This design was run with modified .lib files in place of the original ASAP7 PDK's. Gate delays, capacitances and power were changed (see the excerpt below), so these are not the results of the original ASAP7. The PDK's .lef, .gds and wire RC files are unchanged.

### config.mk
export PLATFORM = asap7
export DESIGN_NAME = hazard_scoreboard_flat
export DESIGN_NICKNAME = d
export VERILOG_FILES = /design/src/rtl/hazard_scoreboard_if.sv /design/src/rtl/hazard_scoreboard.sv /design/src/flat_wrapper.sv
export SDC_FILE = /design/constraint.sdc
export NUM_CORES = 1
export LEC_CHECK = 0
export BUFFER_PORTS_ARGS = -buffer_cell BUFx2_ASAP7_75t_R
export CORE_UTILIZATION = 36
export CORNER = TC
export CTS_BUF_LIST = BUFx4_ASAP7_75t_R
export DETAILED_ROUTE_END_ITERATION = 10
export SLEW_MARGIN = 20
export SYNTH_ARGS = -nofsm -noshare
export SYNTH_HDL_FRONTEND = slang
export SYNTH_SLANG_ARGS = --single-unit
export TC_NLDM_LIB_FILES = /design/modified/asap7sc7p5t_AO_RVT_TT_nldm_211120.lib /design/modified/asap7sc7p5t_INVBUF_RVT_TT_nldm_220122.lib /design/modified/asap7sc7p5t_OA_RVT_TT_nldm_211120.lib /design/modified/asap7sc7p5t_SIMPLE_RVT_TT_nldm_211120.lib /design/modified/asap7sc7p5t_SEQ_RVT_TT_nldm_220123.lib
export TNS_END_PERCENT = 1
### constraint.sdc
# times in ps, capacitances in fF
create_clock -name clk -period 530 [get_ports clk]
set_clock_uncertainty 5 [all_clocks]
set_input_delay 26.5 -clock clk [delete_from_list [all_inputs] [get_ports clk]]
set_output_delay 26.5 -clock clk [all_outputs]
set_load 3 [all_outputs]
### src/rtl/hazard_scoreboard_if.sv
// Decode/write-back bus seen by the hazard scoreboard: ID operands, WB retire
// and the stall/issue/flush decisions returned to the pipeline.
interface hazard_scoreboard_if;
    logic        id_valid;
    logic [3:0]  src_rn;
    logic [3:0]  src_rm;
    logic        two_src;
    logic        id_wb_en;
    logic [3:0]  id_dest;
    logic        id_s;
    logic        id_cond_al;
    logic        branch_taken;
    logic        wb_en;
    logic [3:0]  wb_dest;
    logic        wb_s;
    logic        stall;
    logic        issue;
    logic        flush;
    logic [15:0] pending;
    logic [15:0] stall_cycles;
    logic        underflow_err;

    modport slave (
        input  id_valid, src_rn, src_rm, two_src, id_wb_en, id_dest, id_s,
               id_cond_al, branch_taken, wb_en, wb_dest, wb_s,
        output stall, issue, flush, pending, stall_cycles, underflow_err
    );

    modport master (
        output id_valid, src_rn, src_rm, two_src, id_wb_en, id_dest, id_s,
               id_cond_al, branch_taken, wb_en, wb_dest, wb_s,
        input  stall, issue, flush, pending, stall_cycles, underflow_err
    );
endinterface

### src/rtl/hazard_scoreboard.sv
// Decode-stage scoreboard: per-register and flag in-flight counters, stall/issue/flush.
// Optional macro HAZARD_WB_BYPASS_EN: a count of 1 retiring this cycle is not a hazard.
module hazard_scoreboard #(
    parameter int MAX_INFLIGHT = 3,
    parameter int CNT_W        = 2
) (
    input logic               clk,
    input logic               rst,
    hazard_scoreboard_if.slave sb
);
    localparam logic [CNT_W-1:0] CNT_ZERO = {CNT_W{1'b0}};
    localparam logic [CNT_W-1:0] CNT_ONE  = CNT_W'(1);
    localparam logic [CNT_W-1:0] CNT_MAX  = CNT_W'(MAX_INFLIGHT);

    logic [CNT_W-1:0] cnt_q [16];
    logic [CNT_W-1:0] cnt_d [16];
    logic [CNT_W-1:0] flag_cnt_q;
    logic [CNT_W-1:0] flag_cnt_d;
    logic [15:0]      stall_cycles_q;
    logic [15:0]      stall_cycles_d;
    logic             underflow_err_q;
    logic             underflow_err_d;

    logic [15:0] dest_oh_s;
    logic [15:0] wb_oh_s;
    logic [15:0] pending_s;
    logic [15:0] busy_s;
    logic        flag_pending_s;
    logic        flag_busy_s;
    logic        hazard_rn_s;
    logic        hazard_rm_s;
    logic        hazard_flags_s;
    logic        full_s;
    logic        stall_s;
    logic        issue_s;

    assign dest_oh_s = 16'h0001 << sb.id_dest;
    assign wb_oh_s   = 16'h0001 << sb.wb_dest;

    // Busy view: pending counts, optionally excluding a last write retiring now
    always_comb begin
        pending_s = 16'h0000;
        busy_s    = 16'h0000;
        for (int r = 0; r < 16; r++) begin
            pending_s[r] = (cnt_q[r] != CNT_ZERO);
`ifdef HAZARD_WB_BYPASS_EN
            busy_s[r] = pending_s[r] & ~((cnt_q[r] == CNT_ONE) & sb.wb_en & wb_oh_s[r]);
`else
            busy_s[r] = pending_s[r];
`endif
        end
        flag_pending_s = (flag_cnt_q != CNT_ZERO);
`ifdef HAZARD_WB_BYPASS_EN
        flag_busy_s = flag_pending_s & ~((flag_cnt_q == CNT_ONE) & sb.wb_s);
`else
        flag_busy_s = flag_pending_s;
`endif
    end

    // Hazard detection; a taken branch overrides any stall
    always_comb begin
        hazard_rn_s    = busy_s[sb.src_rn];
        hazard_rm_s    = sb.two_src & busy_s[sb.src_rm];
        hazard_flags_s = ~sb.id_cond_al & flag_busy_s;
        full_s         = (sb.id_wb_en & (cnt_q[sb.id_dest] == CNT_MAX))
                       | (sb.id_s & (flag_cnt_q == CNT_MAX));
        stall_s        = sb.id_valid & ~sb.branch_taken
                       & (hazard_rn_s | hazard_rm_s | hazard_flags_s | full_s);
        issue_s        = sb.id_valid & ~stall_s & ~sb.branch_taken;
    end

    // Counter next-state: issue adds, retire subtracts, retire on zero is flagged
    always_comb begin
        underflow_err_d = underflow_err_q;
        flag_cnt_d      = flag_cnt_q;
        stall_cycles_d  = stall_cycles_q;
        for (int r = 0; r < 16; r++) begin
            cnt_d[r] = cnt_q[r];
            case ({issue_s & sb.id_wb_en & dest_oh_s[r], sb.wb_en & wb_oh_s[r]})
                2'b10: cnt_d[r] = cnt_q[r] + CNT_ONE;
                2'b01: begin
                    if (cnt_q[r] == CNT_ZERO) begin
                        cnt_d[r]        = CNT_ZERO;
                        underflow_err_d = 1'b1;
                    end else begin
                        cnt_d[r] = cnt_q[r] - CNT_ONE;
                    end
                end
                default: cnt_d[r] = cnt_q[r];
            endcase
        end
        case ({issue_s & sb.id_s, sb.wb_s})
            2'b10: flag_cnt_d = flag_cnt_q + CNT_ONE;
            2'b01: begin
                if (flag_cnt_q == CNT_ZERO) begin
                    flag_cnt_d      = CNT_ZERO;
                    underflow_err_d = 1'b1;
                end else begin
                    flag_cnt_d = flag_cnt_q - CNT_ONE;
                end
            end
            default: flag_cnt_d = flag_cnt_q;
        endcase
        if (stall_s && (stall_cycles_q != 16'hFFFF)) begin
            stall_cycles_d = stall_cycles_q + 16'h0001;
        end else begin
            stall_cycles_d = stall_cycles_q;
        end
    end

    // State registers with synchronous reset
    always_ff @(posedge clk) begin
        if (rst) begin
            for (int r = 0; r < 16; r++) begin
                cnt_q[r] <= CNT_ZERO;
            end
            flag_cnt_q      <= CNT_ZERO;
            stall_cycles_q  <= 16'h0000;
            underflow_err_q <= 1'b0;
        end else begin
            for (int r = 0; r < 16; r++) begin
                cnt_q[r] <= cnt_d[r];
            end
            flag_cnt_q      <= flag_cnt_d;
            stall_cycles_q  <= stall_cycles_d;
            underflow_err_q <= underflow_err_d;
        end
    end

    assign sb.stall         = stall_s;
    assign sb.issue         = issue_s;
    assign sb.flush         = sb.branch_taken;
    assign sb.pending       = pending_s;
    assign sb.stall_cycles  = stall_cycles_q;
    assign sb.underflow_err = underflow_err_q;
endmodule

### src/flat_wrapper.sv
// flat-port wrapper written by rule: the top's interface ports become plain ports
module hazard_scoreboard_flat 
#(
    parameter int MAX_INFLIGHT = 3,
    parameter int CNT_W        = 2
)
  (clk, rst, sb_id_valid, sb_src_rn, sb_src_rm, sb_two_src, sb_id_wb_en, sb_id_dest, sb_id_s, sb_id_cond_al, sb_branch_taken, sb_wb_en, sb_wb_dest, sb_wb_s, sb_stall, sb_issue, sb_flush, sb_pending, sb_stall_cycles, sb_underflow_err);
  hazard_scoreboard_if sb_i ();
  input logic clk;
  input logic rst;
  input wire logic [$bits(sb_i.id_valid)-1:0] sb_id_valid;
  input wire logic [$bits(sb_i.src_rn)-1:0] sb_src_rn;
  input wire logic [$bits(sb_i.src_rm)-1:0] sb_src_rm;
  input wire logic [$bits(sb_i.two_src)-1:0] sb_two_src;
  input wire logic [$bits(sb_i.id_wb_en)-1:0] sb_id_wb_en;
  input wire logic [$bits(sb_i.id_dest)-1:0] sb_id_dest;
  input wire logic [$bits(sb_i.id_s)-1:0] sb_id_s;
  input wire logic [$bits(sb_i.id_cond_al)-1:0] sb_id_cond_al;
  input wire logic [$bits(sb_i.branch_taken)-1:0] sb_branch_taken;
  input wire logic [$bits(sb_i.wb_en)-1:0] sb_wb_en;
  input wire logic [$bits(sb_i.wb_dest)-1:0] sb_wb_dest;
  input wire logic [$bits(sb_i.wb_s)-1:0] sb_wb_s;
  output wire logic [$bits(sb_i.stall)-1:0] sb_stall;
  output wire logic [$bits(sb_i.issue)-1:0] sb_issue;
  output wire logic [$bits(sb_i.flush)-1:0] sb_flush;
  output wire logic [$bits(sb_i.pending)-1:0] sb_pending;
  output wire logic [$bits(sb_i.stall_cycles)-1:0] sb_stall_cycles;
  output wire logic [$bits(sb_i.underflow_err)-1:0] sb_underflow_err;
  assign sb_i.id_valid = sb_id_valid;
  assign sb_i.src_rn = sb_src_rn;
  assign sb_i.src_rm = sb_src_rm;
  assign sb_i.two_src = sb_two_src;
  assign sb_i.id_wb_en = sb_id_wb_en;
  assign sb_i.id_dest = sb_id_dest;
  assign sb_i.id_s = sb_id_s;
  assign sb_i.id_cond_al = sb_id_cond_al;
  assign sb_i.branch_taken = sb_branch_taken;
  assign sb_i.wb_en = sb_wb_en;
  assign sb_i.wb_dest = sb_wb_dest;
  assign sb_i.wb_s = sb_wb_s;
  assign sb_stall = sb_i.stall;
  assign sb_issue = sb_i.issue;
  assign sb_flush = sb_i.flush;
  assign sb_pending = sb_i.pending;
  assign sb_stall_cycles = sb_i.stall_cycles;
  assign sb_underflow_err = sb_i.underflow_err;
  hazard_scoreboard #(.MAX_INFLIGHT(MAX_INFLIGHT), .CNT_W(CNT_W)) u_core (.clk(clk), .rst(rst), .sb(sb_i));
endmodule
### asap7_excerpts/config.mk
# Some lines of asap7/config.mk
# A value set with ?= is a default, which the design's own settings replace.
export DONT_USE_CELLS          = *x1p*_ASAP7* *xp*_ASAP7*
export DONT_USE_CELLS          += SDF* ICG*
export IO_PLACER_H             ?= M4
export IO_PLACER_V             ?= M5
export PLACE_DENSITY ?= 0.60
export MIN_ROUTING_LAYER       ?= M2
export MIN_CLK_ROUTING_LAYER   ?= M4
export MAX_ROUTING_LAYER       ?= M7
### asap7_excerpts/tech.lef
# Some lines of asap7/lef/asap7_tech_1x_201209.lef
LAYER M2
  TYPE ROUTING ;
  DIRECTION HORIZONTAL ;
  WIDTH 0.018 ;
  PITCH 0.045 0.036 ;
END M2
LAYER M3
  TYPE ROUTING ;
  DIRECTION VERTICAL ;
  PITCH 0.036 ;
  WIDTH 0.018 ;
END M3
LAYER M4
  TYPE ROUTING ;
  DIRECTION HORIZONTAL ;
  PITCH 0.048 ;
  WIDTH 0.024 ;
END M4
LAYER M5
  TYPE ROUTING ;
  DIRECTION VERTICAL ;
  PITCH 0.048 ;
  WIDTH 0.024 ;
END M5
LAYER M6
  TYPE ROUTING ;
  DIRECTION HORIZONTAL ;
  PITCH 0.064 ;
  WIDTH 0.032 ;
END M6
LAYER M7
  TYPE ROUTING ;
  DIRECTION VERTICAL ;
  PITCH 0.064 ;
  WIDTH 0.032 ;
  TYPE ROUTING ;
  DIRECTION VERTICAL ;
END M7
# Some lines of asap7/lef/asap7sc7p5t_28_R_1x_220121a.lef
SITE asap7sc7p5t
  CLASS CORE ;
  SIZE 0.054 BY 0.270 ;
END asap7sc7p5t
### asap7_excerpts/setRC.tcl
# Some lines of asap7/setRC.tcl
# kohm/um and fF/um, for estimates until the routed wires are extracted.
set_layer_rc -layer M2 -resistance 4.62311E-02 -capacitance 1.84542E-01
set_layer_rc -layer M3 -resistance 3.63251E-02 -capacitance 1.53955E-01
set_layer_rc -layer M4 -resistance 2.03083E-02 -capacitance 1.89434E-01
set_layer_rc -layer M5 -resistance 1.93005E-02 -capacitance 1.71593E-01
set_layer_rc -layer M6 -resistance 1.18619E-02 -capacitance 1.76146E-01
set_layer_rc -layer M7 -resistance 1.25311E-02 -capacitance 1.47030E-01
set_wire_rc -signal -resistance 3.23151E-02 -capacitance 1.73323E-01
set_wire_rc -clock -resistance 5.13971E-02 -capacitance 1.44549E-01
### asap7_excerpts/modified/cells.lib
/* modified .lib (not the original values) */
/* An excerpt, not the whole library; the values are the modified ones that the flow read. It holds,
   for a selection of cell families, the type with the most total area after synthesis (run 1). It
   also covers part of the worst setup path after layout (run 1). Delay tables are given for some
   arcs of that path, cut to the rows and columns near its slews and loads. Where several tables fit
   an arc's edges, the slowest sets its delay; tables that set no delay on this path are left out.
   Further tables are examples, with their first few index points only. All files have the units and
   conditions of the first. Everything else is left out. */
/* /design/modified/asap7sc7p5t_AO_RVT_TT_nldm_211120.lib (modified) */
library (asap7sc7p5t_AO_RVT_TT_nldm_211120) {
  delay_model : table_lookup;
  capacitive_load_unit (1,ff);
  leakage_power_unit : "1pW";
  time_unit : "1ps";
  voltage_unit : "1V";
  input_threshold_pct_fall : 50;
  input_threshold_pct_rise : 50;
  nom_voltage : 0.7;
  output_threshold_pct_fall : 50;
  output_threshold_pct_rise : 50;
  slew_lower_threshold_pct_fall : 10;
  slew_lower_threshold_pct_rise : 10;
  slew_upper_threshold_pct_fall : 90;
  slew_upper_threshold_pct_rise : 90;
  lu_table_template (delay_template_7x7_x1) {
    variable_1 : input_net_transition;
    variable_2 : total_output_net_capacitance;
  }
  cell (AO22x1_ASAP7_75t_R) {
    area : 0.13122;
    pin (Y) {
      direction : output;
      function : "(A1 * A2) + (B1 * B2)";
      max_capacitance : 46.08;
      timing () {
        related_pin : "B2";
        timing_sense : positive_unate;
        timing_type : combinational;
        when : "(!A1 * A2 * B1)";
        cell_fall (delay_template_7x7_x1) {
          index_1 ("40, 80, 160");
          index_2 ("0.72, 1.44");
          values ( \
            "50.9481, 55.8478", \
            "63.821, 68.9699", \
            "81.6053, 87.2189" \
          );
        }
      }
    }
    pin (A1) {
      direction : input;
      capacitance : 0.373286;
    }
    pin (A2) {
      direction : input;
      capacitance : 0.408576;
    }
    pin (B1) {
      direction : input;
      capacitance : 0.396932;
    }
    pin (B2) {
      direction : input;
      capacitance : 0.423442;
    }
  }
  cell (AOI21x1_ASAP7_75t_R) {
    area : 0.11664;
    leakage_power () {
      value : 82.5234;
    }
    pin (Y) {
      direction : output;
      function : "(!A1 * !B) + (!A2 * !B)";
      max_capacitance : 23.04;
    }
    pin (A1) {
      direction : input;
      capacitance : 1.11252;
    }
    pin (A2) {
      direction : input;
      capacitance : 0.963289;
    }
    pin (B) {
      direction : input;
      capacitance : 1.13437;
    }
  }
}
/* /design/modified/asap7sc7p5t_INVBUF_RVT_TT_nldm_220122.lib (modified) */
library (asap7sc7p5t_INVBUF_RVT_TT_nldm_211120) {
  lu_table_template (delay_template_7x7_x1) {
    variable_1 : input_net_transition;
    variable_2 : total_output_net_capacitance;
  }
  cell (BUFx2_ASAP7_75t_R) {
    area : 0.0729;
    leakage_power () {
      value : 117.326;
    }
    pin (Y) {
      direction : output;
      function : "A";
      max_capacitance : 92.16;
    }
    pin (A) {
      direction : input;
      capacitance : 0.400709;
    }
  }
  cell (BUFx3_ASAP7_75t_R) {
    area : 0.08748;
    pin (Y) {
      direction : output;
      function : "A";
      max_capacitance : 92.16;
      timing () {
        related_pin : "A";
        timing_sense : positive_unate;
        timing_type : combinational;
        cell_fall (delay_template_7x7_x1) {
          index_1 ("20, 40, 80");
          index_2 ("1.44, 2.88");
          values ( \
            "29.7304, 32.7191", \
            "38.1086, 41.2528", \
            "49.6827, 53.0653" \
          );
        }
      }
    }
    pin (A) {
      direction : input;
      capacitance : 0.472193;
    }
  }
  cell (INVx1_ASAP7_75t_R) {
    area : 0.04374;
    leakage_power () {
      value : 46.5545;
    }
    pin (Y) {
      direction : output;
      function : "!A";
      max_capacitance : 46.08;
      timing () {
        related_pin : "A";
        timing_sense : negative_unate;
        timing_type : combinational;
        cell_rise (delay_template_7x7_x1) {
          index_1 ("5, 10");
          index_2 ("0.72, 1.44");
          values ( \
            "9.32465, 13.2857", \
            "11.7441, 15.6815" \
          );
        }
      }
    }
    pin (A) {
      direction : input;
      capacitance : 0.526939;
    }
  }
}
/* /design/modified/asap7sc7p5t_OA_RVT_TT_nldm_211120.lib (modified) */
library (asap7sc7p5t_OA_RVT_TT_nldm_211120) {
  lu_table_template (delay_template_7x7_x1) {
    variable_1 : input_net_transition;
    variable_2 : total_output_net_capacitance;
  }
  power_lut_template (power_template_7x7_x1) {
    variable_1 : input_transition_time;
    variable_2 : total_output_net_capacitance;
  }
  cell (OA21x2_ASAP7_75t_R) {
    area : 0.10206;
    leakage_power () {
      value : 186.713;
    }
    pin (Y) {
      direction : output;
      function : "(A1 * B) + (A2 * B)";
      max_capacitance : 92.16;
      timing () {
        related_pin : "A2";
        timing_sense : positive_unate;
        timing_type : combinational;
        cell_fall (delay_template_7x7_x1) {
          index_1 ("10, 20, 40");
          index_2 ("1.44, 2.88");
          values ( \
            "22.8526, 26.0053", \
            "25.7197, 28.8712", \
            "31.1966, 34.3663" \
          );
        }
      }
      internal_power () {
        related_pin : "B";
        when : "(!A1 * A2)";
        rise_power (power_template_7x7_x1) {
          index_1 ("5, 10, 20");
          index_2 ("1.44, 2.88");
          values ( \
            "0.187079, 0.196119", \
            "0.183091, 0.191859", \
            "0.178583, 0.182643" \
          );
        }
      }
    }
    pin (A1) {
      direction : input;
      capacitance : 0.593512;
    }
    pin (A2) {
      direction : input;
      capacitance : 0.625833;
    }
    pin (B) {
      direction : input;
      capacitance : 0.61274;
    }
  }
}
/* /design/modified/asap7sc7p5t_SIMPLE_RVT_TT_nldm_211120.lib (modified) */
library (asap7sc7p5t_SIMPLE_RVT_TT_nldm_211120) {
  lu_table_template (delay_template_7x7_x1) {
    variable_1 : input_net_transition;
    variable_2 : total_output_net_capacitance;
  }
  power_lut_template (power_template_7x7_x1) {
    variable_1 : input_transition_time;
    variable_2 : total_output_net_capacitance;
  }
  cell (AND2x2_ASAP7_75t_R) {
    area : 0.08748;
    leakage_power () {
      value : 130.314;
    }
    pin (Y) {
      direction : output;
      function : "(A * B)";
      max_capacitance : 92.16;
      timing () {
        related_pin : "A";
        timing_sense : positive_unate;
        timing_type : combinational;
        cell_rise (delay_template_7x7_x1) {
          index_1 ("5, 10");
          index_2 ("1.44, 2.88, 5.76");
          values ( \
            "22.9573, 27.1906, 34.5455", \
            "24.3883, 28.6088, 35.9921" \
          );
        }
      }
      internal_power () {
        related_pin : "B";
        rise_power (power_template_7x7_x1) {
          index_1 ("5, 10, 20");
          index_2 ("1.44, 2.88");
          values ( \
            "0.133074, 0.139098", \
            "0.130503, 0.136462", \
            "0.125873, 0.129331" \
          );
        }
      }
    }
    pin (A) {
      direction : input;
      capacitance : 0.381828;
    }
    pin (B) {
      direction : input;
      capacitance : 0.415794;
    }
  }
  cell (NAND2x1_ASAP7_75t_R) {
    area : 0.08748;
    leakage_power () {
      value : 60.2154;
    }
    pin (Y) {
      direction : output;
      function : "(!A) + (!B)";
      max_capacitance : 46.08;
      timing () {
        related_pin : "A";
        timing_sense : negative_unate;
        timing_type : combinational;
        cell_rise (delay_template_7x7_x1) {
          index_1 ("5, 10, 20");
          index_2 ("0.72, 1.44, 2.88");
          values ( \
            "13.1789, 16.9435, 24.286", \
            "15.3575, 19.2456, 26.5636", \
            "20.0034, 23.8182, 31.2269" \
          );
        }
      }
    }
    pin (A) {
      direction : input;
      capacitance : 0.762441;
    }
    pin (B) {
      direction : input;
      capacitance : 0.762555;
    }
  }
  cell (NOR2x1_ASAP7_75t_R) {
    area : 0.08748;
    leakage_power () {
      value : 84.5247;
    }
    pin (Y) {
      direction : output;
      function : "(!A * !B)";
      max_capacitance : 46.08;
    }
    pin (A) {
      direction : input;
      capacitance : 0.921251;
    }
    pin (B) {
      direction : input;
      capacitance : 0.935806;
    }
  }
  cell (NOR3x1_ASAP7_75t_R) {
    area : 0.16038;
    pin (Y) {
      direction : output;
      function : "(!A * !B * !C)";
      max_capacitance : 46.08;
      timing () {
        related_pin : "A";
        timing_sense : negative_unate;
        timing_type : combinational;
        cell_fall (delay_template_7x7_x1) {
          index_1 ("10, 20");
          index_2 ("0.72, 1.44, 2.88");
          values ( \
            "11.4735, 14.2564, 19.7706", \
            "14.6401, 18.048, 23.6368" \
          );
        }
      }
    }
    pin (A) {
      direction : input;
      capacitance : 1.21057;
    }
    pin (B) {
      direction : input;
      capacitance : 1.17595;
    }
    pin (C) {
      direction : input;
      capacitance : 1.13638;
    }
  }
  cell (OR3x1_ASAP7_75t_R) {
    area : 0.08748;
    leakage_power () {
      value : 79.0292;
    }
    pin (Y) {
      direction : output;
      function : "(A) + (B) + (C)";
      max_capacitance : 46.08;
    }
    pin (A) {
      direction : input;
      capacitance : 0.520528;
    }
    pin (B) {
      direction : input;
      capacitance : 0.486695;
    }
    pin (C) {
      direction : input;
      capacitance : 0.486946;
    }
  }
  cell (OR5x1_ASAP7_75t_R) {
    area : 0.11664;
    pin (Y) {
      direction : output;
      function : "(A) + (B) + (C) + (D) + (E)";
      max_capacitance : 46.08;
      timing () {
        related_pin : "D";
        timing_sense : positive_unate;
        timing_type : combinational;
        cell_fall (delay_template_7x7_x1) {
          index_1 ("20, 40");
          index_2 ("1.44, 2.88, 5.76");
          values ( \
            "69.6556, 79.3365, 95.1076", \
            "74.3937, 84.0462, 99.8193" \
          );
        }
      }
    }
    pin (A) {
      direction : input;
      capacitance : 0.454662;
    }
    pin (B) {
      direction : input;
      capacitance : 0.413307;
    }
    pin (C) {
      direction : input;
      capacitance : 0.411845;
    }
    pin (D) {
      direction : input;
      capacitance : 0.4124;
    }
    pin (E) {
      direction : input;
      capacitance : 0.445231;
    }
  }
  cell (XNOR2x2_ASAP7_75t_R) {
    area : 0.16038;
    leakage_power () {
      value : 255.46;
    }
    pin (Y) {
      direction : output;
      function : "(A * B) + (!A * !B)";
      max_capacitance : 92.16;
      timing () {
        related_pin : "A";
        timing_sense : positive_unate;
        timing_type : combinational;
        when : "B";
        cell_rise (delay_template_7x7_x1) {
          index_1 ("5, 10, 20");
          index_2 ("1.44, 2.88");
          values ( \
            "27.7067, 32.3826", \
            "29.1675, 33.8428", \
            "32.012, 36.6718" \
          );
        }
      }
    }
    pin (A) {
      direction : input;
      capacitance : 0.768397;
    }
    pin (B) {
      direction : input;
      capacitance : 0.742875;
    }
  }
}
/* /design/modified/asap7sc7p5t_SEQ_RVT_TT_nldm_220123.lib (modified) */
library (asap7sc7p5t_SEQ_RVT_TT_nldm_220123) {
  lu_table_template (delay_template_7x7) {
    variable_1 : input_net_transition;
    variable_2 : total_output_net_capacitance;
  }
  power_lut_template (passive_power_template_7x1) {
    variable_1 : input_transition_time;
  }
  cell (DFFHQNx1_ASAP7_75t_R) {
    area : 0.2916;
    leakage_power () {
      value : 300.955;
    }
    pin (QN) {
      direction : output;
      function : "IQN";
      max_capacitance : 46.08;
      timing () {
        related_pin : "CLK";
        timing_sense : non_unate;
        timing_type : rising_edge;
        cell_rise (delay_template_7x7) {
          index_1 ("20, 40");
          index_2 ("1.44, 2.88, 5.76, 11.52");
          values ( \
            "63.5593, 72.449, 87.3527, 113.823", \
            "69.6107, 78.5067, 93.4056, 119.892" \
          );
        }
      }
    }
    pin (CLK) {
      direction : input;
      capacitance : 0.346557;
      internal_power () {
        when : "(!D * !QN)";
        fall_power (passive_power_template_7x1) {
          index_1 ("5, 10");
          values ( \
            "0.619744, 0.616037" \
          );
        }
      }
    }
    pin (D) {
      direction : input;
      capacitance : 0.40794;
    }
    ff (IQN,IQNN) {
      clocked_on : "CLK";
      next_state : "!D";
    }
  }
}
# results with the modified .lib
== Word-level counts from Yosys, hierarchy flattened ==
Memories as Yosys holds them, arrays and structs flattened.
Cells that the tools add are included.
Storage, ports and cells
  flip-flop bits (word level): 19
  memory bits (writable): 32
  input port bits: 26
  output and inout bits: 36
  logic and storage cells: 272
  memories kept: 1
Operators by class
  add/sub/neg operators: 35
  $lt $le $gt $ge: 2
  equality and inequality tests: 37
  shifts and indexed selects: 2
  multiplexer cells: 91
  bitwise logic cells: 65
  reduce and logical (&&, ||, !) cells: 36
Memories
  u_core.cnt_q: words 16, bits a word 2, rd ports 17, clocked after memory_dff 0, write ports 16, RTL line hazard_scoreboard.sv:15  | logic [CNT_W-1:0] cnt_q [16];
Operator list (number)
  case mux 2 bit (2 select lines): 17
  2-to-1 mux 2 bit: 33
  AND 1 bit: 42
  2-to-1 mux 1 bit: 39
  == test 2 bit, second input constant: 19
  nonzero test 2 bit: 18
  adder 2 x 1 -> 2 bit, second input constant: 17
  == test 2 x 1 -> 1 bit, second input constant: 17
  zero test 2 bit: 17
  subtractor 2 x 1 -> 2 bit, second input constant: 17
  << shifter 1 x 4 -> 16 bit, first input constant: 2
  OR 1 bit: 20
  adder 16 x 1 -> 16 bit, second input constant: 1
  != test 16 bit, second input constant: 1
  < comparator 4 x 5 -> 1 bit, second input constant: 2
  binary-select mux 1 bit (select 4 bit): 2
  inverter 1 bit: 3
  logical AND 1 bit: 1

== Depth between registers and ports, before layout ==
Gate-level depths: netlist (run 1).
  word-level depth: 47
  depth in mapped cells: 12
  depth with buffers taken out: 10

== Worst setup path before layout (run 1) ==
OpenSTA, ideal clock, no wires.
  path kind: reg-to-reg
  start: memory u_core.cnt_q[0][0]
  end: memory u_core.cnt_q[6][1]
  library setup time: 23.5 ps
  data arrival time: 486.1 ps
  path slack: 15.4 ps
  stages on the path, launching flop included: 11
  period minus slack after synthesis: 514.6 ps
  cell sequence: DFFHQNx1 -> AND2x2 -> AO21x2 -> AOI211x1 -> OR5x1 -> OR5x1 -> BUFx6f -> OR4x1 -> AO21x1 -> OA21x2 -> NOR2x1
RTL lines (RTL line)
  start: declaration: hazard_scoreboard.sv:15

== Use of the excerpt's cells after synthesis (run 1) ==
Cells by type
  DFFHQNx1: number 51, area of all instances 14.872 sq um
  OA21x2: number 46, area of all instances 4.695 sq um
  AND2x2: number 47, area of all instances 4.112 sq um
  OR3x1: number 47, area of all instances 4.112 sq um
  INVx1: number 76, area of all instances 3.324 sq um
  NAND2x1: number 26, area of all instances 2.274 sq um
  NOR2x1: number 25, area of all instances 2.187 sq um
  BUFx2: number 26, area of all instances 1.895 sq um
  AOI21x1: number 15, area of all instances 1.750 sq um
  XNOR2x2: number 10, area of all instances 1.604 sq um
  NOR3x1: number 5, area of all instances 0.802 sq um
  OR5x1: number 4, area of all instances 0.467 sq um
  BUFx3: number 5, area of all instances 0.437 sq um
  AO22x1: number 2, area of all instances 0.262 sq um
  types not in the excerpt (25): number 173, area of all instances 19.187 sq um
  all cells: number 558, area of all instances 61.980 sq um

== Cell delays on the worst setup path of the routed design (run 1) ==
With extracted wires. A load is pins plus wire; the timer also models wire resistance, so a delay can differ from the table's value at that load.
Launch
  path kind: reg-to-reg
  clock arrival at the launching flip-flop: 81.2 ps
Arcs
  DFFHQNx1: arc CLK -> QN, transitions rise -> rise, input wire delay 0.0 ps, slew at the input 38.1 ps, fanout 6, output load 3.62 fF, arc delay 81.5 ps, output arrival 162.7 ps
  OR2x2: arc B -> Y, transitions rise -> rise, input wire delay 0.7 ps, slew at the input 49.8 ps, fanout 1, output load 1.09 fF, arc delay 39.3 ps, output arrival 202.7 ps
  OA211x2: arc A2 -> Y, transitions rise -> rise, input wire delay 0.2 ps, slew at the input 14.2 ps, fanout 2, output load 2.04 fF, arc delay 27.2 ps, output arrival 230.0 ps
  NOR3x1: arc A -> Y, transitions rise -> fall, input wire delay 0.2 ps, slew at the input 16.6 ps, fanout 1, output load 0.51 fF, arc delay 12.6 ps, output arrival 242.8 ps
  OR5x1: arc C -> Y, transitions fall -> fall, input wire delay 0.0 ps, slew at the input 22.2 ps, fanout 3, output load 1.75 fF, arc delay 70.0 ps, output arrival 312.8 ps
  OR5x1: arc D -> Y, transitions fall -> fall, input wire delay 0.2 ps, slew at the input 32.1 ps, fanout 2, output load 2.11 fF, arc delay 76.9 ps, output arrival 389.9 ps
  BUFx3: arc A -> Y, transitions fall -> fall, input wire delay 0.1 ps, slew at the input 35.9 ps, fanout 4, output load 2.86 fF, arc delay 39.3 ps, output arrival 429.3 ps
  OR3x1: arc B -> Y, transitions fall -> fall, input wire delay 0.4 ps, slew at the input 16.3 ps, fanout 4, output load 3.37 fF, arc delay 54.7 ps, output arrival 484.4 ps
  AO22x1: arc B2 -> Y, transitions fall -> fall, input wire delay 0.3 ps, slew at the input 41.1 ps, fanout 1, output load 0.62 fF, arc delay 50.6 ps, output arrival 535.3 ps
  OR4x1: arc B -> Y, transitions fall -> fall, input wire delay 0.1 ps, slew at the input 16.2 ps, fanout 1, output load 0.70 fF, arc delay 48.7 ps, output arrival 584.1 ps
  OA21x2: arc A2 -> Y, transitions fall -> fall, input wire delay 0.1 ps, slew at the input 18.1 ps, fanout 1, output load 0.51 fF, arc delay 23.1 ps, output arrival 607.2 ps
At the end point
  data arrival time: 607.3 ps
  data required time: 612.7 ps
  path slack: 5.4 ps

# results with the modified .lib
==> results of run 1 <==
-- flip-flops by register name (all words and copies together) (netlist names) --
name and flops:
u_core.sb.stall_cycles 16, u_core.sb.underflow_err 1, u_core.cnt_q 32, u_core.flag_cnt_q 2
-- area by class of cell --
type | count | area (um^2) | area share
Multi-Input combinational cell | 391 | 40.4 | 0.552
Sequential cell | 51 | 14.9 | 0.203
Timing Repair Buffer | 127 | 10.8 | 0.148
Inverter | 79 | 3.53 | 0.0482
Tap cell | 96 | 2.80 | 0.0382
Clock buffer | 5 | 0.510 | 0.00697
Clock inverter | 3 | 0.262 | 0.00359
-- layout by cell type, fill, tap and decap left out, types with 17 or more instances in the layout --
cell type / n
AND2x2_ASAP7_75t_R: 47
AND3x1_ASAP7_75t_R: 37
AO21x1_ASAP7_75t_R: 17
BUFx2_ASAP7_75t_R: 64
BUFx3_ASAP7_75t_R: 51
DFFHQNx1_ASAP7_75t_R: 51
INVx1_ASAP7_75t_R: 76
NAND2x1_ASAP7_75t_R: 26
NOR2x1_ASAP7_75t_R: 25
OA21x2_ASAP7_75t_R: 46
OAI21x1_ASAP7_75t_R: 22
OR2x2_ASAP7_75t_R: 18
OR3x1_ASAP7_75t_R: 47
-- path summary, 6_finish.rpt --
kind	end	slack [ps]	cells after the start
hold / removal	u_core.flag_cnt_q[1]	13	4
hold reg to reg	u_core.sb.stall_cycles[8]	65	1
setup reg to reg	u_core.sb.underflow_err	5	10
setup / recovery	u_core.sb.underflow_err	5	10
-- stage by stage --
step,setup TNS (ps),std cells,total power (W)
finish,0,752,0.000218
global route,-20.0,752,0.000224
CTS,-1.38,744,0.000218
detailed placement,0,730,0.000172
global placement,0,728,0.000172
floorplan,0,558,0.000162
-- logic make-up after synthesis --
group | count (synthesis)
simple gates | 241
compound gates | 140
buf+inv | 116
flops | 51
xor+xnor | 10
-- power groups by stage --
stage | registers, W | clock network (W) | logic, W
global route | 0.000123 | 0.0000532 | 0.0000473
finish | 0.000123 | 0.0000495 | 0.0000454
global placement | 0.000129 | 0 | 0.0000427
CTS | 0.000123 | 0.0000501 | 0.0000442
floorplan | 0.000129 | 0 | 0.0000335
detailed placement | 0.000129 | 0 | 0.0000434
-- routing by layer --
layer | vias up | wire [um] | GRT usage
M3 | 296 | 746 | 0.166
M7 | - | 0 | 0
M2 | 2815 | 623 | 0.190
M6 | 0 | 0 | 0
M5 | 0 | 38 | 0.0171
M1 | 2098 | - | -
M4 | 38 | 168 | 0.0301
-- worst reg2reg max path: stages (launching register included) --
cell and delay [ps]:
DFFHQNx1_ASAP7_75t_R 81, OR2x2_ASAP7_75t_R 40, OA211x2_ASAP7_75t_R 27, NOR3x1_ASAP7_75t_R 13, OR5x1_ASAP7_75t_R 70, OR5x1_ASAP7_75t_R 77
BUFx3_ASAP7_75t_R 39, OR3x1_ASAP7_75t_R 55, AO22x1_ASAP7_75t_R 51, OR4x1_ASAP7_75t_R 49, OA21x2_ASAP7_75t_R 23
-- repair_timing --
item / in CTS / in global routing
hold endpoints to repair: 5 / 0
hold buffers: 5 / 0
pin swaps: 4 / 3
endpoints found under the setup margin: 2 / 9
setup buffers: 1 / 8
resized for setup: 1 / 6
==> results.json, run 1 <==
{
  "run_status": "finished clean",
  "dieHeight_um": 15.1,
  "p_clk_frac": 0.227,
  "via_per_inst": 6.98,
  "drt_first_pass_iters": 4,
  "grt_pass1_vias": 4730,
  "hold_path.startpoint": "sb_id_s",
  "wl_per_cell_um": 2.10,
  "comb_power_share": 0.208,
  "post_synth_main_area_contributors": "DFFHQNx1_ASAP7_75t_R (24%), OA21x2_ASAP7_75t_R (7.6%), AND2x2_ASAP7_75t_R (6.6%)",
  "port-buffer-count": 61,
  "cell_chain_critical_path": "OR2x2 -> OA211x2 -> NOR3x1 -> OR5x1 -> OR5x1 -> BUFx3 -> OR3x1 -> AO22x1 -> OR4x1 -> OA21x2",
  "path_delay_family": "simple AND/OR/NAND/NOR gates",
  "synth.distinct_cells": 39,
  "synth_xor_xnor_area_share": 0.0259,
  "core_outline_area_um2": 169,
  "vdd_ir_drop_max_uv": 977,
  "area_growth_pct": 18.1,
  "synthSimpleGateAreaFrac": 0.361,
  "power_per_cell_area_nw_per_um2": 2980,
  "fin_crit_ps": 525,
  "fin_util": 0.432,
  "postPlaceCellArea_um2": 70.9,
  "critPathMaxStageDelay_ps": 81,
  "synth_commonest_cells": "INVx1_ASAP7_75t_R (76), DFFHQNx1_ASAP7_75t_R (51), AND2x2_ASAP7_75t_R (47), OR3x1_ASAP7_75t_R (47), OA21x2_ASAP7_75t_R (46)",
  "timing.critical_path.slowest_stage_cell": "DFFHQNx1_ASAP7_75t_R",
  "maxSlewHeadroom": 0.542,
  "gp_congestion": 0.620,
  "yosysMostFrequentCell": "INVx1_ASAP7_75t_R",
  "hold_slack_ps": 13.3,
  "synth_compound_gate_area_share": 0.264,
  "htree_num_levels": 2,
  "drv_cap": 0,
  "hpwlAfterDp_um": 1300,
  "drive_above_1_share": 0.434,
  "grt_overflow": 0,
  "worst-endpoint-arrival_ps": 607,
  "clockRootBuffer": "BUFx4_ASAP7_75t_R",
  "fin_crit_sh": 0.990,
  "die_x_um": 15.1,
  "dr_vias": 5247,
  "rows": 48,
  "design.portCount": 62,
  "clkTransAtPathRegs_ps": 38,
  "setup_viol": 0,
  "timing.final.ws_setup_ps": 5.41,
  "synth-adder-area-share": 0,
  "synthesis.area_per_instance_um2": 0.111,
  "antenna_cells": 0,
  "largest_net_degree_at_the_start_of_global_routing": 25,
  "largest_family_of_logic_cells_by_synthesized_area": "simple AND/OR/NAND/NOR gates",
  "synth_async_sr_flop_share": 0,
  "detailedPlace.worstSlack_ps": 5.93,
  "grt.total_usage": 0.0833,
  "tritoncts_num_sinks": 51,
  "cell_internal_power_dissipation_w": 0.000157,
  "critical_path_class": "reg2reg",
  "postLayoutCellArea_um2": 73.2,
  "tritoncts": "done",
  "worst_setup_path_startpoint": "u_core.cnt_q[9][1]",
  "sequentialPowerShare": 0.565,
  "critical_path.endpoint_type": "flip-flop",
  "remaining_drc_errors": 0,
  "path_buf_inv": 1,
  "worst_path_most_repeated_cell": "OR5x1_ASAP7_75t_R",
  "path_max_fanout": 6,
  "setup_repair_after_global_routing_missed_its_margin": "true",
  "die_area_um2": 229,
  "tightestPinTransition_ps": 147,
  "share_of_yosys_cell_area_claimed_by_the_top_area_cell_type": 0.240,
  "number_of_drc_markers_after_the_initial_detailed_route_iteration": 137,
  "cts-buffers-inserted": 5,
  "power.net_switching_w": 0.0000609,
  "regToRegStartpoint": "u_core.cnt_q[9][1]",
  "fin_nets": 681,
  "wire_length_of_the_first_global_routing_pass_um": 2390,
  "clock_path_buffers": 2,
  "num-fill-cells": 882,
  "p_sw_frac": 0.279,
  "cp.required_ps": 613,
  "yosysSeqAreaShare": 0.240,
  "finalWirelength_um": 1580,
  "post-synth-top-area-cell": "DFFHQNx1_ASAP7_75t_R",
  "postSynthCellCount": 558,
  "synthesis.area_um2": 62.0,
  "yosys_warnings": 1,
  "min_path_type": "in2reg",
  "yosys_most_used_dff": "DFFHQNx1_ASAP7_75t_R",
  "timing.final.max_slew_violations": 0,
  "clkLatencyLatePin_ps": 82,
  "worst_setup_path_start_kind": "flip-flop",
  "effective_utilization_at_floorplan": 0.366,
  "achievable-frequency_mhz": 1910,
  "synth_fp_nets": 584,
  "cellLeakagePower_nw": 74.4,
  "route.antenna.remaining_nets": 0,
  "hold_viol": 0,
  "yosys_register_bits": 51
}
No activity file was read; power rests on OpenSTA's default activity.
==> run 2: changes to the inputs <==
ABC_AREA = 1   (was not set)
# results with the modified .lib
==> run 2 against run 1 <==
- cell area grew 1.7%
- via count shrank 5.4%
- sequential power grew 3%
- total power grew 6.0%
- worst setup slack gained 30 ps
- global-route usage shrank 1.2 points
- first-iteration DRC count shrank 54%
- core utilization shrank 4.4 points
- cell count shrank 2.5%
- register-to-register slack gained 30 ps
- sequential share of layout area shrank 0.33 points
- largest power group unchanged
==> results.json, run 2 <==
{
  "run_status": "finished clean",
  "cts_hold_repair.buffers": 1,
  "vdd_ir_drop_max_uv": 956,
  "postPlaceCellArea_um2": 73.6,
  "tritoncts_num_sinks": 51,
  "post_cts_resized": 0,
  "mostFrequentLayoutCell": "INVx1_ASAP7_75t_R",
  "regMostFlops": "u_core.cnt_q",
  "finalSetupTns_ps": 0,
  "share_of_yosys_cell_area_claimed_by_the_top_area_cell_type": 0.211,
  "grt_pass1_vias": 4706,
  "synthesis.area_um2": 70.4,
  "num-fill-cells": 953,
  "synthSimpleGateAreaFrac": 0.345,
  "number_of_drc_markers_after_the_initial_detailed_route_iteration": 63,
  "die_area_um2": 256,
  "post-synth-top-area-cell": "DFFHQNx1_ASAP7_75t_R",
  "reg2reg_slack_ps": 35,
  "design.portCount": 62,
  "largest_net_degree_at_the_start_of_global_routing": 28,
  "fin_crit_sh": 0.934,
  "critical_path_class": "reg2reg",
  "clkLatencyLatePin_ps": 80,
  "rows": 51,
  "hpwlAfterDp_um": 1190,
  "finalWirelength_um": 1490,
  "htree_num_levels": 2,
  "postLayoutCellArea_um2": 74.4,
  "cts-buffers-inserted": 5,
  "synth.distinct_cells": 42,
  "dieHeight_um": 16.0,
  "synth-adder-area-share": 0,
  "synth_async_sr_flop_share": 0,
  "critical_path.endpoint_type": "flip-flop",
  "synthesis.area_per_instance_um2": 0.118,
  "achievable-frequency_mhz": 2020,
  "cellLeakagePower_nw": 65.4,
  "area_growth_pct": 5.65,
  "yosysSeqAreaShare": 0.211,
  "grt.total_usage": 0.0717,
  "setup_repair_after_global_routing_missed_its_margin": "false",
  "worst_setup_path_startpoint": "u_core.cnt_q[11][1]",
  "setup_viol": 0,
  "hold_viol": 0,
  "post_synth_main_area_contributors": "DFFHQNx1_ASAP7_75t_R (21%), OAI21x1_ASAP7_75t_R (10%), NOR2x1_ASAP7_75t_R (8.6%)",
  "yosys_register_bits": 51,
  "clkTransAtPathRegs_ps": 37,
  "postSynthCellCount": 599,
  "hold_path.startpoint": "sb_branch_taken",
  "clockRootBuffer": "BUFx4_ASAP7_75t_R",
  "via_per_inst": 6.77,
  "regToRegStartpoint": "u_core.cnt_q[11][1]",
  "wl_m3_um": 725,
  "power_per_cell_area_nw_per_um2": 3110,
  "min_path_type": "in2reg",
  "dr_vias": 4964,
  "r2r-end": "u_core.sb.underflow_err",
  "fin_util": 0.388,
  "clock_path_buffers": 2,
  "wl_m4_um": 113,
  "yosys_warnings": 1,
  "die_x_um": 16.0,
  "worst_r2r_path_depth": 16,
  "worst-endpoint-arrival_ps": 555,
  "tightestPinTransition_ps": 203,
  "drive_above_1_share": 0.331,
  "worst_hold_path.endpoint": "u_core.sb.stall_cycles[15]",
  "gp_congestion": 0.557,
  "number_of_flip_flops_in_the_largest_register": 32,
  "maxSlewHeadroom": 0.365,
  "port-buffer-count": 61,
  "worst_setup_path_start_kind": "flip-flop",
  "synth_xor_xnor_area_share": 0.0342,
  "core_outline_area_um2": 192,
  "remaining_drc_errors": 0,
  "wire_length_of_the_first_global_routing_pass_um": 2400,
  "grt_overflow": 0,
  "synth_compound_gate_area_share": 0.275,
  "post-layout-total-power_w": 0.000231,
  "cts.repair_timing.setup_buffer_count": 0,
  "cp.required_ps": 590,
  "effective_utilization_at_floorplan": 0.367,
  "fin_nets": 656,
  "tritoncts": "done",
  "drv_cap": 0,
  "holdPathStages": 4,
  "antenna_cells": 0,
  "path_max_fanout": 11,
  "synth_fp_nets": 625,
  "yosys_most_used_dff": "DFFHQNx1_ASAP7_75t_R",
  "synth_commonest_cells": "INVx1_ASAP7_75t_R (71), NOR2x1_ASAP7_75t_R (69), OAI21x1_ASAP7_75t_R (63)",
  "hold_slack_ps": 3.08,
  "drt_first_pass_iters": 2,
  "final_cell_mix": "INVx1_ASAP7_75t_R (72), NOR2x1_ASAP7_75t_R (69), OAI21x1_ASAP7_75t_R (63)",
  "route.antenna.remaining_nets": 0,
  "wl_m2_um": 617,
  "largest_family_of_logic_cells_by_synthesized_area": "simple AND/OR/NAND/NOR gates",
  "timing.final.max_slew_violations": 0,
  "fin_crit_ps": 495,
  "wl_per_cell_um": 2.03,
  "yosysMostFrequentCell": "INVx1_ASAP7_75t_R"
}
==> run 2: cell types whose count changed in the layout (fill, tap and decap cells not counted), moves of 22 or more <==
cell                 previous run  this run
AND2x2_ASAP7_75t_R             47        13
BUFx3_ASAP7_75t_R              51         3
NAND2x1_ASAP7_75t_R            26        48
NAND2x2_ASAP7_75t_R             0        26
NOR2x1_ASAP7_75t_R             25        69
OA21x2_ASAP7_75t_R             46        15
OAI21x1_ASAP7_75t_R            22        63
OR3x1_ASAP7_75t_R              47        20
==> run 2: per-layer routing <==
metal	vias up	GRT usage	part of all wire
M1	1998	-	-
M4	40	0.0165	0.076
M3	236	0.143	0.49
M7	-	0	0
M6	0	0	0
M2	2690	0.174	0.41
M5	0	0.0132	0.023
==> run 2: per-stage QoR <==
| stage | setup slack (ps) | std cells |
|---|---|---|
| 3_3_place_gp | 23.5 | 724 |
| 3_5_place_dp | 22.8 | 724 |
| 5_1_grt | 11.9 | 733 |
| 4_1_cts | 33.9 | 733 |
| 2_1_floorplan | 74.5 | 599 |
| 6_report | 35.1 | 733 |
==> run 2: kinds of logic (layout without fill, tap and decap cells) <==
family,count (synthesis),count (layout)
flip-flops,51,51
buffers and inverters,136,168
AO/OA/AOI/OAI,167,167
XOR/XNOR,15,15
AND/OR/NAND/NOR,230,230
==> run 2: worst max-delay path by stage <==
stage | to | slack, ps
2_1_floorplan | u_core.sb.stall_cycles[1] | 74
3_3_place_gp | u_core.cnt_q[7][1] | 24
3_5_place_dp | u_core.cnt_q[7][1] | 23
4_1_cts | sb_stall | 34
5_1_grt | u_core.sb.stall_cycles[12] | 12
6_report | u_core.sb.underflow_err | 35
==> run 2: area by class of cell <==
cell class / instances / area, um^2 / area share
inverter: 92 / 4.52 / 0.0607
clock inverter: 3 / 0.204 / 0.00274
timing repair buffer: 68 / 5.22 / 0.0702
sequential: 51 / 14.9 / 0.200
tap: 102 / 2.97 / 0.0400
multi-input combinational: 412 / 46.1 / 0.620
clock buffer: 5 / 0.510 / 0.00686
==> run 2: worst max-delay path: stages, from the launching register on <==
cell	delay, ps
DFFHQNx1_ASAP7_75t_R	82
NAND2x1_ASAP7_75t_R	49
NOR2x1_ASAP7_75t_R	25
OAI21x1_ASAP7_75t_R	17
NOR2x1_ASAP7_75t_R	17
NOR2x1_ASAP7_75t_R	17
OAI21x1_ASAP7_75t_R	11
NAND2x1_ASAP7_75t_R	24
NOR2x2_ASAP7_75t_R	24
NAND3x2_ASAP7_75t_R	41
BUFx6f_ASAP7_75t_R	51
OAI21x1_ASAP7_75t_R	19
OAI22x1_ASAP7_75t_R	19
NOR2x1_ASAP7_75t_R	20
NAND3x1_ASAP7_75t_R	23
OAI21x1_ASAP7_75t_R	12
INVx2_ASAP7_75t_R	14
==> run 2: where the power goes <==
part	total, W	internal (W)	switching [W]
Sequential	0.000127	0.000124	0.00000231
Clock	0.0000477	0.0000143	0.0000334
Combinational	0.0000571	0.0000204	0.0000366
Total	0.000231	0.000159	0.0000723
==> run 3: changes to the inputs <==
CELL_PAD_IN_SITES_DETAIL_PLACEMENT = 1   (was not set)
CELL_PAD_IN_SITES_GLOBAL_PLACEMENT = 2   (was not set)
HOLD_SLACK_MARGIN = 2.0   (was not set)
PLACE_DENSITY_LB_ADDON = 0.1   (was not set)
clock period = 640 ps   (was 530 ps; I/O delays follow)
# results with the modified .lib
==> run 3 against run 2 <==
- cell area about the same
- largest cell class unchanged
- combinational power down 17%
- first-iteration DRC count down 19%
- die area unchanged
- total power down 15%
- cell count down 0.27%
- flip-flop and latch count unchanged
- non-clock buffer count down 2
- largest power group unchanged
- register-to-register slack better by 63 ps
==> results.json, run 3 (synthesis gave the netlist of run 2 again) <==
{
  "run_status": "finished clean",
  "power.net_switching_w": 0.0000639,
  "clkLatencyLatePin_ps": 82,
  "tritoncts_num_sinks": 51,
  "vdd_ir_drop_max_uv": 898,
  "worst-endpoint-arrival_ps": 604,
  "grt_overflow": 0,
  "fin_util": 0.387,
  "wl_per_cell_um": 2.31,
  "port-buffer-count": 61,
  "p_sw_frac": 0.326,
  "critical_path.endpoint_type": "flip-flop",
  "largest_net_degree_at_the_start_of_global_routing": 28,
  "hpwlAfterDp_um": 1330,
  "holdPathStages": 5,
  "ff_latch_area_um2": 14.9,
  "maxSlewHeadroom": 0.349,
  "tritoncts": "done",
  "cellLeakagePower_nw": 64.8,
  "worst_r2r_path_depth": 16,
  "fin_crit_sh": 0.846,
  "dieHeight_um": 16.0,
  "cell_internal_power_dissipation_w": 0.000132,
  "clock_path_buffers": 2,
  "timing.final.max_slew_violations": 0,
  "path_max_fanout": 13,
  "design.portCount": 62,
  "cts-buffers-inserted": 5,
  "mostFrequentLayoutCell": "INVx1_ASAP7_75t_R",
  "grt.total_usage": 0.0814,
  "final_cell_mix": "INVx1_ASAP7_75t_R (71), NOR2x1_ASAP7_75t_R (69), OAI21x1_ASAP7_75t_R (63), BUFx2_ASAP7_75t_R (63), DFFHQNx1_ASAP7_75t_R (51)",
  "setup_viol": 0,
  "hold_viol": 0,
  "htree_num_levels": 2,
  "fin_crit_ps": 542,
  "postLayoutCellArea_um2": 74.3,
  "clockRootBuffer": "BUFx4_ASAP7_75t_R",
  "drv_cap": 0,
  "regToRegStartpoint": "u_core.cnt_q[11][0]",
  "wire_length_of_the_first_global_routing_pass_um": 2660,
  "critical_path_class": "reg2reg",
  "worst_setup_path_start_kind": "flip-flop",
  "min_path_type": "in2reg",
  "tightestPinTransition_ps": 208,
  "reg2reg_slack_ps": 98,
  "fin_nets": 654,
  "finalSetupTns_ps": 0,
  "worst_hold_path.endpoint": "u_core.sb.stall_cycles[15]",
  "grt_pass1_vias": 4965,
  "sequentialPowerShare": 0.534,
  "power_per_cell_area_nw_per_um2": 2640,
  "die_area_um2": 256,
  "die_x_um": 16.0,
  "num-fill-cells": 1237,
  "r2r-end": "u_core.sb.underflow_err",
  "route.antenna.remaining_nets": 0,
  "clkTransAtPathRegs_ps": 41,
  "number_of_drc_markers_after_the_initial_detailed_route_iteration": 51,
  "setup_repair_after_global_routing_missed_its_margin": "false",
  "remaining_drc_errors": 0,
  "effective_utilization_at_floorplan": 0.367,
  "area_growth_pct": 5.55,
  "achievable-frequency_mhz": 1850,
  "via_per_inst": 6.79,
  "postPlaceCellArea_um2": 73.2,
  "drive_above_1_share": 0.331,
  "core_outline_area_um2": 192,
  "regMostFlops": "u_core.cnt_q",
  "finish.cell_count_without_fillers": 731,
  "antenna_cells": 0,
  "cp.required_ps": 703,
  "drt_first_pass_iters": 4,
  "finalWirelength_um": 1690,
  "multi_input_area_um2": 46.1,
  "dr_vias": 4965,
  "comb_power_share": 0.242,
  "dp_cells": 721,
  "p_clk_frac": 0.224,
  "hold_path.startpoint": "sb_id_valid",
  "rows": 51,
  "gp_congestion": 0.548,
  "number_of_flip_flops_in_the_largest_register": 32
}
## run 3: cell count changes in the layout (fill, tap and decap cells not counted)
| cell | change |
|---|---|
| INVx5_ASAP7_75t_R | +1 |
| INVx1_ASAP7_75t_R | -1 |
| BUFx6f_ASAP7_75t_R | -3 |
| CKINVDCx5p33_ASAP7_75t_R | +1 |
| BUFx2_ASAP7_75t_R | +1 |
| INVx4_ASAP7_75t_R | -1 |
## run 3: power by group through the flow
stage | registers [W] | logic (W) | clock network (W)
after CTS | 0.000105 | 0.0000479 | 0.0000458
after detailed placement | 0.000109 | 0.0000477 | 0
after global routing | 0.000105 | 0.0000501 | 0.0000487
after floorplan | 0.000109 | 0.0000420 | 0
final | 0.000105 | 0.0000474 | 0.0000440
after global placement | 0.000109 | 0.0000475 | 0
## run 3: metrics by stage
step	total power, W	setup WS [ps]	hold WS, ps
after floorplan	0.000151	184	55.2
after global placement	0.000157	86.0	70.2
after detailed placement	0.000157	86.4	71.4
after CTS	0.000198	103	11.1
after global routing	0.000204	74.5	11.3
final	0.000196	98.5	14.0
## run 3: final cells by class
cell class	instances	share of cell area
well taps	102	0.0400
multi-input cells	412	0.620
clock buffers	5	0.00687
repair buffers	66	0.0653
clock inverters	3	0.00667
inverters	92	0.0608
flip-flops and latches	51	0.200
## run 3: layer usage
layer  wire (um)  track usage  vias to the layer above
M2           741        0.194                     2784
M3           815        0.164                      162
M4            99       0.0203                       26
M1             -            -                     1993
M5            31       0.0151                        0
M6             0            0                        0
M7             0            0                        -
## run 3: how the worst max path moves through the flow
stage / startpoint / end / slack [ps]
final: u_core.cnt_q[11][0] / u_core.sb.underflow_err / 98
after detailed placement: sb_id_dest[0] / u_core.sb.underflow_err / 86
after CTS: u_core.cnt_q[11][0] / u_core.sb.underflow_err / 103
after global placement: sb_id_dest[0] / u_core.sb.underflow_err / 86
after global routing: u_core.cnt_q[11][0] / u_core.sb.underflow_err / 74
after floorplan: u_core.sb.stall_cycles[3] / u_core.sb.stall_cycles[1] / 184
## run 3: critical path, cell delays in order, from the launching register on
cell and delay, ps:
DFFHQNx1_ASAP7_75t_R 81, NAND2x1_ASAP7_75t_R 58, NOR2x1_ASAP7_75t_R 27, OAI21x1_ASAP7_75t_R 17
NOR2x1_ASAP7_75t_R 16, NOR2x1_ASAP7_75t_R 17, OAI21x1_ASAP7_75t_R 9, NAND2x1_ASAP7_75t_R 22
NOR2x2_ASAP7_75t_R 22, NAND3x2_ASAP7_75t_R 63, BUFx3_ASAP7_75t_R 67, OAI21x1_ASAP7_75t_R 22
OAI22x1_ASAP7_75t_R 17, NOR2x1_ASAP7_75t_R 20, NAND3x1_ASAP7_75t_R 23, OAI21x1_ASAP7_75t_R 12
INVx2_ASAP7_75t_R 14
## run 3: repair_timing
item / CTS / global route
resized for setup: 0 / 0
hold buffers: 2 / 0
hold endpoints to repair: 2 / 0
setup buffers: 0 / 0
